**config.mk**
```make
export PLATFORM = ihp-sg13g2
export DESIGN_NAME = baby_alu
export DESIGN_NICKNAME = d
export VERILOG_FILES = /design/src/rtl/baby_alu_pkg.sv /design/src/rtl/alu_adder.sv /design/src/rtl/baby_alu.sv
export SDC_FILE = /design/constraint.sdc
export NUM_CORES = 1
export LEC_CHECK = 0
export BUFFER_PORTS_ARGS = -buffer_cell sg13g2_buf_2
export CAP_MARGIN = 10
export CORE_AREA = 18 18 81 84
export DETAILED_ROUTE_END_ITERATION = 7
export DIE_AREA = 0 0 99 102
export GPL_TIMING_DRIVEN = 0
export PLACE_DENSITY = 0.34
export SYNTH_ARGS = -nofsm -noshare
export SYNTH_HDL_FRONTEND = slang
export SYNTH_SLANG_ARGS = --single-unit
```
**constraint.sdc**
```tcl
create_clock -name clk -period 1.5 [get_ports clk]
set_input_delay 0.15 -clock clk [delete_from_list [all_inputs] [get_ports clk]]
set_output_delay 0.15 -clock clk [all_outputs]
set_load 0.005 [all_outputs]
```
**src/rtl/baby_alu_pkg.sv**
```systemverilog
// Shared constants for the baby_alu accumulator datapath.
package baby_alu_pkg;

    // Opcode class field, opcode[3:2]
    localparam logic [1:0] CLS_SYSTEM = 2'b00;
    localparam logic [1:0] CLS_MATH   = 2'b01;
    localparam logic [1:0] CLS_LOGIC  = 2'b10;

    // Function field, opcode[1:0]
    localparam logic [1:0] FN_NOOP  = 2'b00;
    localparam logic [1:0] FN_RESET = 2'b01;
    localparam logic [1:0] FN_ADD   = 2'b01;
    localparam logic [1:0] FN_AND   = 2'b01;

    // Full opcodes
    localparam logic [3:0] OP_NOOP  = {CLS_SYSTEM, FN_NOOP};
    localparam logic [3:0] OP_RESET = {CLS_SYSTEM, FN_RESET};
    localparam logic [3:0] OP_ADD   = {CLS_MATH,   FN_ADD};
    localparam logic [3:0] OP_AND   = {CLS_LOGIC,  FN_AND};

endpackage

```
**src/rtl/alu_adder.sv**
```systemverilog
// Ripple-carry adder built from a chain of full adders, carry-in tied low.
module alu_adder
    import baby_alu_pkg::*;
#(
    parameter int WIDTH = 2
) (
    input  logic [WIDTH-1:0] a,
    input  logic [WIDTH-1:0] b,
    output logic [WIDTH-1:0] sum,
    output logic             cout
);

    logic [WIDTH:0] cy;

    assign cy[0] = 1'b0;

    for (genvar i = 0; i < WIDTH; i++) begin : g_fa
        // One full-adder stage: sum bit and ripple carry into the next stage
        assign sum[i]   = a[i] ^ b[i] ^ cy[i];
        assign cy[i+1]  = (a[i] & b[i]) | (cy[i] & (a[i] ^ b[i]));
    end

    assign cout = cy[WIDTH];

endmodule

```
**src/rtl/baby_alu.sv**
```systemverilog
// Two-operand accumulator ALU: combines operand A with the accumulator
// under a 4-bit opcode; the selected result is written back every edge.
module baby_alu
    import baby_alu_pkg::*;
#(
    parameter int WIDTH = 2
) (
    input  logic             clk,
    input  logic             rst,
    input  logic [WIDTH-1:0] A,
    input  logic [WIDTH-1:0] B,
    input  logic [3:0]       opcode,
    output logic [WIDTH-1:0] C,
    output logic [WIDTH-1:0] acc,
    output logic             carry
);

    logic [WIDTH-1:0] add_sum;
    logic             add_cout;
    logic [WIDTH-1:0] and_res;
    logic [WIDTH-1:0] chan [16];

    // B is a reserved port with no internal function
    logic unused_b;
    assign unused_b = ^B;

    alu_adder #(.WIDTH(WIDTH)) u_adder (
        .a    (acc),
        .b    (A),
        .sum  (add_sum),
        .cout (add_cout)
    );

    assign and_res = acc & A;

    // 16-way opcode-indexed result mux; unused channels read as zero,
    // so any undefined opcode behaves like RESET
    always_comb begin
        for (int i = 0; i < 16; i++) begin
            chan[i] = '0;
        end
        chan[OP_NOOP]  = acc;
        chan[OP_RESET] = '0;
        chan[OP_ADD]   = add_sum;
        chan[OP_AND]   = and_res;
    end

    assign C     = chan[opcode];
    assign carry = (opcode == OP_ADD) & add_cout;

    // Accumulator: async clear, otherwise captures the selected result
    always_ff @(posedge clk or posedge rst) begin
        if (rst) begin
            acc <= '0;
        end else begin
            acc <= C;
        end
    end

endmodule

```
==> results of run 1 <==
## cells in the mapped netlist, drive strengths merged
cell type	instances
a21oi	2
inv	2
xnor2	2
nor2	1
dfrbpq	2
nor2b	2
nand3	3
nand2b	2
o21ai	3
nand4	1
and2	1
nand3b	2
nor4	1
nand2	2
## through the flow
stage          area (µm²)  setup slack (ns)
6_report              464             0.549
3_3_place_gp          437             0.612
5_1_grt               464             0.420
4_1_cts               464             0.536
2_1_floorplan         328             0.825
3_5_place_dp          437             0.616
## path summary, 6_finish.rpt
kind	from	end	slack, ns	cells after the start
max	acc[0]$_DFF_PP0_	C[0]	0.55	5
min	opcode[1]	acc[0]$_DFF_PP0_	0.16	2
max reg2reg	acc[0]$_DFF_PP0_	acc[0]$_DFF_PP0_	0.79	4
min reg2reg	acc[0]$_DFF_PP0_	acc[0]$_DFF_PP0_	0.35	2
max in group asynchronous	rst	acc[0]$_DFF_PP0_	1.24	2
min in group asynchronous	rst	acc[1]$_DFF_PP0_	0.24	2
## metal layers
layer	track usage [%]	share of wire (%)	vias up
Metal1	-	-	122
Metal2	3.10	43	108
Metal3	3.16	55	4
Metal4	0	1.9	0
Metal5	0	0	-
## critical path, cell delays in order, from the launching register on
cell and delay (ns):
dfrbpq_1 0.20, inv_1 0.05, nor4_1 0.16, nor2b_1 0.06, a21oi_1 0.10, buf_2 0.10
## layout by cell type (no fill, tap or decap)
cell type	synthesis	final
nand3b_1	2	2
inv_1	2	2
nand4_1	1	1
nand2b_1	2	2
nor2b_1	1	1
o21ai_1	3	3
xnor2_1	2	2
a21oi_1	2	2
nand2_1	2	2
nor4_1	1	1
dfrbpq_1	2	2
nor2_1	1	1
buf_2	0	15
nor2b_2	1	1
nand3_1	3	3
and2_1	1	1
## cell families after synthesis
| family | count (synthesis) |
|---|---|
| AOI/OAI and AO/OA | 5 |
| xor gates and xnor gates | 2 |
| buffers and inverters | 2 |
| DFF | 2 |
| and+or+nand+nor | 15 |
## where the power goes
group,switching (mW),internal [mW]
clock,0.0192,0.0387
sequential,0.000749,0.0737
combinational,0.0107,0.0117
## area by class of cell
class	count	area share, %
Multi-Input combinational cell	22	47.3
Timing Repair Buffer	12	23.4
Sequential cell	2	21.1
Clock buffer	3	5.86
Inverter	2	2.34
==> summary.md, run 1 <==
| Metric | Value |
|---|---|
| Drt pass-1 iters | `6` |
| Share of layout cells above drive strength 1 | `39.0%` |
| XOR/XNOR Fraction of Synth Area | `8.84%` |
| Row cnt | `17` |
| N_taps | `0` |
| Clk_skew | `between 0.0009 and 0.001 ns` |
| DR vias | `around 230` |
| Fill cell total of the finished layout | `318` |
| WL final | `969 µm` |
| Nets | `53` |
| Largest register by flop count | `acc` |
| Setup bufs post-CTS | `0` |
| Register area | `98.0 µm²` |
| Wire length on Metal4 | `18 µm` |
| Die width | `slightly below 100 µm` |
| Slew Viols, Final | `0` |
| Total global-route track usage | `under 10%` |
| Critical-path maximum fanout | `4` |
| Status | `finished clean` |
| Core Area | `0.00401 mm²` |
| Max Buffers Root-to-Sink | `2` |
| GPL Wtd Cong | `roughly 0.47` |
| I/O Pins | `15` |
| Metal3 wire length | `537 µm` |
| Syn Inst Count | `26` |
| WL/cell | `about 24 µm` |
| Largest area contributor in the netlist | `dfrbpq_1` |
| Post-route ant nets | `0` |
| Hold Path Class | `input pin to flop` |
| Die height | `102 µm` |
| CTS tree | `done` |
| Leakage | `around 220 nW` |
| Peak VDD IR | `between 0.0009 and 0.001 V` |
| Global-route wire length before repair | `1.60 mm` |
| Compound-Gate Fraction of Synth Area | `13.8%` |
| Area grow syn2layout | `41.4%` |
| Post-Syn Nets | `36` |
| Top flop regs | `acc x2` |
| Area of the multi-input gates | `~220 µm²` |
| Tmin final | `0.951 ns` |
| Critical Path AT | `~0.8 ns` |
| Drt drc | `0` |
| DR iter-0 viols | `9` |
| Vias in the first global route | `264` |
| Mux share of post-synthesis cell area | `0%` |
| Max FFs per register | `2` |
| Syn Std Cell Area | `328 µm²` |
| CP Capture Type | `output pin` |
| Setup TNS | `0 ns` |
| Number of buffers added on ports | `12` |
| Global route overflow | `0` |
| Relative slew margins | `94.5%` |
| Final hold vios | `0` |
| Post-CTS Hold Fix Bufs | `0` |
| Worst hold slack | `0.161 ns` |
| Post-DR vias/cell | `~5.7` |
| Max Cap Violations | `0` |
| Synth top area share | `just under 30%` |
| Startpoint types | `flop` |
| Power per cell area | `334 mW/mm²` |
| Clock Latency Late Sink | `0.13 ns` |
| Starting Density | `8.19%` |
| Largest net degree at the start of global routing | `7` |
| Seq cells post-synth | `2` |
| ANT cells | `0` |
| CTS buffer count | `3` |
| Clock Tree Root | `buf_2` |
| Sink Count | `2` |
| Final period util | `63.4%` |
| Yosys cell types | `15` |
| Fmax | `approximately 1100 MHz` |
| Worst setup path class | `flop to output pin` |
| Actual slew at the worst max-slew pin | `0.138 ns` |
| Core Util, Final | `between 10 and 15%` |
| Top cells by area, synth | `dfrbpq_1, xnor2_1, nand3_1, o21ai_1, nand3b_1` |
| Final total power | `0.155 mW` |
| Initial antenna violation count | `0` |
| Pins over their fanout limit | `0` |
| Critical Path RT | `about 1.4 ns` |
| Simple-Gate Fraction of Synth Area | `44.2%` |
| Final Setup Violations | `0` |
| Post-Layout Cell Count | `41` |
| Post-synthesis sequential area ratio | `29.8%` |
| RSZ-0062 raised after global routing | `false` |
| Post-CTS resize count | `0` |
| Wl on Metal2 | `413 µm` |
| Largest family of logic cells by synthesized area | `simple AND/OR/NAND/NOR gates` |
| Synthesized area per cell | `12.6 µm²` |
| H-Tree Depth | `1` |
| Die ar. | `0.0101 mm²` |
| Synthesis Warnings | `1` |
| Clock transition at path regs | `~0.020 ns` |
| Dpl cells | `38` |
No activity file was read; power rests on OpenSTA's default activity.
==> inputs of run 2 (changes only) <==
Clock period 1.5 ns to 0.95 ns, I/O delays scaled along.
==> run 2 against run 1 <==
Against the previous run: global-route usage is the same; design area increased by 4.3%; routed wire length up 2.9%; utilization increased by 0.50 points; clock skew about the same; final cell count is the same; critical path type unchanged; largest cell class unchanged.
==> summary.md, run 2 (synthesis results as in run 1) <==
| Metric | Value |
|---|---|
| Final hold vios | `0` |
| CTS tree | `done` |
| Largest net degree at the start of global routing | `7` |
| Critical Path RT | `roughly 0.85 ns` |
| Commonest non-fill, non-tap cell in the layout | `buf_2` |
| Initial antenna violation count | `0` |
| Max Cap Violations | `0` |
| Critical path launch point | `acc[0]$_DFF_PP0_` |
| ANT cells | `0` |
| Starting Density | `8.19%` |
| Global route overflow | `0` |
| Sink Count | `2` |
| Global-route wire length before repair | `about 1.6 mm` |
| FF-to-FF Start | `acc[0]$_DFF_PP0_` |
| Crit path cell chain | `inv_1 > nor4_2 > nor2b_1 > a21oi_2 > buf_2` |
| Vias in the first global route | `264` |
| Post-CTS resize count | `0` |
| CP Capture Type | `output pin` |
| Sequential share of power | `roughly half` |
| Clock share of power | `36.8%` |
| CTS buffer count | `3` |
| Max FFs per register | `2` |
| Post-route ant nets | `0` |
| Worst path slowest cell | `dfrbpq_2` |
| Power per cell area | `507 mW/mm²` |
| Clock Latency Late Sink | `0.13 ns` |
| Area of the multi-input gates | `236 µm²` |
| Slew Viols, Final | `0` |
| Core Util, Final | `12.1%` |
| Final period util | `89.0%` |
| Net switching component of the power | `0.0483 mW` |
| Sw Share | `between 10% and 20%` |
| H-Tree Depth | `1` |
| Setup bufs post-CTS | `0` |
| Clock Tree Root | `buf_2` |
| Pins over their fanout limit | `0` |
| Hold Path Class | `input pin to flop` |
| GPL Wtd Cong | `0.469` |
| Critical Path AT | `0.75 ns` |
| Die height | `102 µm` |
| Nets | `53` |
| Post-DR vias/cell | `approximately 5.6` |
| Area grow syn2layout | `47.5%` |
| Number of buffers added on ports | `12` |
| Max Buffers Root-to-Sink | `2` |
| Final Setup Violations | `0` |
| Top Family by Delay on Critical Path | `simple AND/OR/NAND/NOR gates` |
| DR vias | `229` |
| Drt drc | `0` |
| WL/cell | `24.3 µm` |
| Fmax | `1180 MHz` |
| Worst hold slack | `just over 0.1 ns` |
| Actual slew at the worst max-slew pin | `~0.10 ns` |
| Drt pass-1 iters | `2` |
| Buf/Inv on CP | `2` |
| Total global-route track usage | `~1.6%` |
| Die width | `99 µm` |
| Row cnt | `17` |
| Critical-path maximum fanout | `4` |
| Startpoint types | `flop` |
| Relative slew margins | `around 96%` |
| Hold Startpoint | `opcode[1]` |
| Die ar. | `a little over 0.01 mm²` |
| Share of layout cells above drive strength 1 | `48.8%` |
| Leakage | `219 nW` |
| Top flop regs | `acc x2` |
| Commonest non-fill, non-tap cells in the layout | `buf_2, o21ai_1, nand3_1` |
| WL final | `about 1000 µm` |
| Post-CTS Hold Fix Bufs | `0` |
| Tmin final | `about 0.85 ns` |
| Peak VDD IR | `around 0.0015 V` |
| Register area | `around 100 µm²` |
| Logic pwr share | `15.0%` |
| Worst setup path class | `flop to output pin` |
| CP max stage delay | `roughly 0.19 ns` |
| RSZ-0062 raised after global routing | `false` |
| Power Internal | `0.197 mW` |
| Fill cell total of the finished layout | `318` |
| I/O Pins | `15` |
| Status | `finished clean` |
| Clock transition at path regs | `about 0.020 ns` |
| DR iter-0 viols | `9` |
| Largest register by flop count | `acc` |
| Core Area | `0.00401 mm²` |
| N_taps | `0` |
| Setup TNS | `0 ns` |
| Clk_skew | `around 0.00046 ns` |
-- run 2: area by class of cell --
type / instances / area share [%]
Multi-Input combinational cell: 22 / 48.7
Sequential cell: 2 / 21.0
Inverter: 2 / 2.25
Clock buffer: 3 / 5.62
Timing Repair Buffer: 12 / 22.5
-- run 2: final timing paths --
kind                                    end  slack [ns]  depth (start not counted)
max                                    C[0]        0.10                          5
min                        acc[0]$_DFF_PP0_        0.10                          2
max in group asynchronous  acc[1]$_DFF_PP0_        0.74                          2
min reg2reg                acc[0]$_DFF_PP0_        0.33                          2
min in group asynchronous  acc[0]$_DFF_PP0_        0.19                          2
max reg2reg                acc[0]$_DFF_PP0_        0.29                          4
-- run 2: routing by layer --
layer   global-route usage (%)  vias up  routed length (µm)
Metal3                    3.16        0                 547
Metal1                       -      122                   -
Metal4                       0        0                   0
Metal5                       0        -                   0
Metal2                    3.10      107                 449
-- run 2: power by group through the flow --
stage / Sequential, mW / Combinational (mW) / Clock, mW
after floorplan: 0.118 / 0.0146 / 0
after global placement: 0.118 / 0.0357 / 0
after detailed placement: 0.118 / 0.0356 / 0
after CTS: 0.118 / 0.0358 / 0.0951
after global routing: 0.118 / 0.0410 / 0.102
final: 0.118 / 0.0368 / 0.0903
-- run 2: worst reg2reg max path, delay by kind of cell, from the launching register on --
kind,cells,stage delay (ns)
AO/OA/AOI/OAI,1,0.08
buffers and inverters,1,0.05
flip-flops,1,0.19
AND/OR/NAND/NOR,2,0.21
-- run 2: per-stage QoR --
step | instances | setup slack, ns | power, mW | instance area (µm²)
after detailed placement | 38 | 0.176 | 0.154 | 437
after global placement | 38 | 0.172 | 0.154 | 437
final | 41 | 0.105 | 0.246 | 484
after floorplan | 26 | 0.295 | 0.133 | 328
after global routing | 41 | 0.0140 | 0.261 | 484
after CTS | 41 | 0.0412 | 0.249 | 464
==> inputs of run 3 (changes only) <==
Settings changed: ABC_AREA set to 1, PLACE_DENSITY 0.34 to 0.35, RECOVER_POWER set to 50.
==> run 3 against run 2 <==
Against the previous run: clock skew about the same; largest power group unchanged; sequential power hardly changed; critical path depth rose by 1; die area stayed put; synthesized cell count increased by 35%; hold slack improved by 0.088 ns; routed wire length rose by 5.4%; largest cell class unchanged; sequential share of layout area shrank 1.7 points; design area grew 7.1%.
==> summary.md, run 3 <==
| Metric | Value |
|---|---|
| Status | `finished clean` |
| Fin worst setup slack | `0.111 ns` |
| Worst hold slack | `0.190 ns` |
| Actual slew at the worst max-slew pin | `0.108 ns` |
| Largest register by flop count | `acc` |
| Share of layout cells above drive strength 1 | `approximately 44%` |
| H-Tree Depth | `1` |
| Syn Inst Count | `35` |
| Commonest non-fill, non-tap cells in the layout | `buf_2, nand2_1, inv_1, nor2_1` |
| CTS buffer count | `3` |
| Die height | `102 µm` |
| Clock transition at path regs | `0.02 ns` |
| Post-synth top flop | `dfrbpq_1` |
| Seq cells post-synth | `2` |
| Largest net degree at the start of global routing | `6` |
| Core Util, Final | `12.9%` |
| Clock Latency Late Sink | `0.13 ns` |
| Post-Syn Nets | `45` |
| Top Family by Delay on Critical Path | `simple AND/OR/NAND/NOR gates` |
| Relative slew margins | `95.7%` |
| Power per cell area | `471 mW/mm²` |
| Starting Density | `9.55%` |
| Final total power | `0.244 mW` |
| CP Capture Type | `output pin` |
| Peak VDD IR | `0.000908 V` |
| Max FFs per register | `2` |
| Buf/Inv on CP | `2` |
| Fmax | `1190 MHz` |
| GPL Wtd Cong | `0.482` |
| Crit path top cell by count | `nand3_1` |
| ANT cells | `0` |
| Synth top area share | `25.6%` |
| I/O Pins | `15` |
| Vias in the first global route | `just over 300` |
| WL final | `1.05 mm` |
| Startpoint types | `flop` |
| Global-route wire length before repair | `roughly 1.7 mm` |
| Critical Path RT | `0.85 ns` |
| Pre-CTS setup slack | `~0.20 ns` |
| Yosys cell types | `16` |
| Syn Std Cell Area | `~380 µm²` |
| CP max stage delay | `0.20 ns` |
| Global route overflow | `0` |
| Wire length on Metal4 | `0 µm` |
| Final hold vios | `0` |
| Top cells by area, synth | `dfrbpq_1, nand2_1, nand2_2, nor2_1, nand3_1` |
| Post-synthesis sequential area ratio | `roughly a quarter` |
| N_taps | `0` |
| Die width | `99 µm` |
| Max Cap Violations | `0` |
| Cell with the most instances after synthesis | `nand2_1` |
| Most frequent cells after synthesis | `nand2_1, inv_1, nor2_1, nand2_2, nand3_1` |
| Dpl cells | `47` |
| DR iter-0 viols | `21` |
| Top flop regs | `acc x2` |
| Placed Area | `492 µm²` |
| Clk_skew | `0.000614 ns` |
| Post-DR vias/cell | `around 5.0` |
| Synthesis Warnings | `1` |
| Row cnt | `17` |
| Final Setup Violations | `0` |
| Worst setup path class | `flop to output pin` |
| Clock Tree Root | `buf_2` |
| Fin area | `519 µm²` |
| Critical Path AT | `0.74 ns` |
| Drt pass-1 iters | `2` |
| Drt drc | `0` |
| Synthesized area per cell | `10.9 µm²` |
| Pins over their fanout limit | `0` |
| Area grow syn2layout | `35.5%` |
| RSZ-0062 raised after global routing | `false` |
| Final period util | `between 80% and 90%` |
| Worst path slowest cell | `dfrbpq_2` |
| Wl on Metal2 | `428 µm` |
| Commonest non-fill, non-tap cell in the layout | `buf_2` |
| Metal3 wire length | `623 µm` |
| Sink Count | `2` |
| Number of buffers added on ports | `12` |
| Post-DP HPWL | `906 µm` |
| CTS tree | `done` |
| Leakage | `218 nW` |
| Initial antenna violation count | `0` |
| Post-route ant nets | `0` |
| WL/cell | `about 21 µm` |
| Die ar. | `0.0101 mm²` |
| Total global-route track usage | `1.72%` |
| Tmin final | `0.839 ns` |
| Nets | `62` |
| Crit path cell chain | `nand2_2 > inv_2 > nand3_1 > nand3_1 > nand2_1 > buf_2` |
| Core Area | `~0.004 mm²` |
| Post-Layout Cell Count | `50` |
| Setup TNS | `0 ns` |
| Largest area contributor in the netlist | `dfrbpq_1` |
| Slew Viols, Final | `0` |
| Max Buffers Root-to-Sink | `2` |
| Setup bufs post-CTS | `0` |
| Critical-path maximum fanout | `4` |
| DR vias | `248` |
| Hold Path Class | `input pin to async pin` |
## run 3: cell types whose count changed after synthesis, moves of 2 or more
cell	change
inv_1	+2
inv_2	+2
nand2_1	+6
nand2_2	+3
nor2_1	+3
o21ai_1	-3
## run 3: kinds of logic (layout without fill, tap and decap cells)
logic type	Yosys count	after routing	share of synthesized area [%]
xor+xnor	1	1	3.79
compound gates	1	1	2.37
flops	2	2	25.6
simple gates	25	25	58.8
buf+inv	6	21	9.48
## run 3: worst register-to-register path, stage by stage, from the launching register on
cell	delay (ns)
dfrbpq_1	0.22
nand2_2	0.09
nor3_1	0.11
a21oi_1	0.05
nand2_1	0.06
## run 3: layer usage
layer | global-route usage, % | share of wire, % | up-vias
Metal1 | - | - | 141
Metal2 | 3.10 | 41 | 107
Metal3 | 3.68 | 59 | 0
Metal4 | 0 | 0 | 0
Metal5 | 0 | 0 | -
## run 3: worst paths after layout
kind | start | to | slack, ns | depth (start not counted)
min in group clk | opcode[0] | acc[0]$_DFF_PP0_ | 0.20 | 3
setup reg to reg | acc[1]$_DFF_PP0_ | acc[1]$_DFF_PP0_ | 0.30 | 4
hold reg to reg | acc[0]$_DFF_PP0_ | acc[0]$_DFF_PP0_ | 0.41 | 4
max in group asynchronous | rst | acc[1]$_DFF_PP0_ | 0.74 | 2
setup / recovery | acc[0]$_DFF_PP0_ | C[1] | 0.11 | 6
hold / removal | rst | acc[0]$_DFF_PP0_ | 0.19 | 2
## run 3: layout make-up
| cell class | instances | area [µm²] |
|---|---|---|
| multi-input combinational | 27 | 249 |
| inverter | 6 | 36.3 |
| sequential | 2 | 99.8 |
| fill | 310 | 3490 |
| clock buffer | 3 | 27.2 |
| timing repair buffer | 12 | 107 |
## run 3: power by group
group | total (mW) | internal, mW | switching (mW)
Clock | 0.0910 | 0.0612 | 0.0296
Sequential | 0.118 | 0.117 | 0.00130
Combinational | 0.0355 | 0.0163 | 0.0192
## run 3: repair_timing
action	4_1_cts	5_1_grt
hold buffers	0	0
endpoints found under the hold margin	0	0
gates resized for setup	0	1
endpoints found under the setup margin	0	2
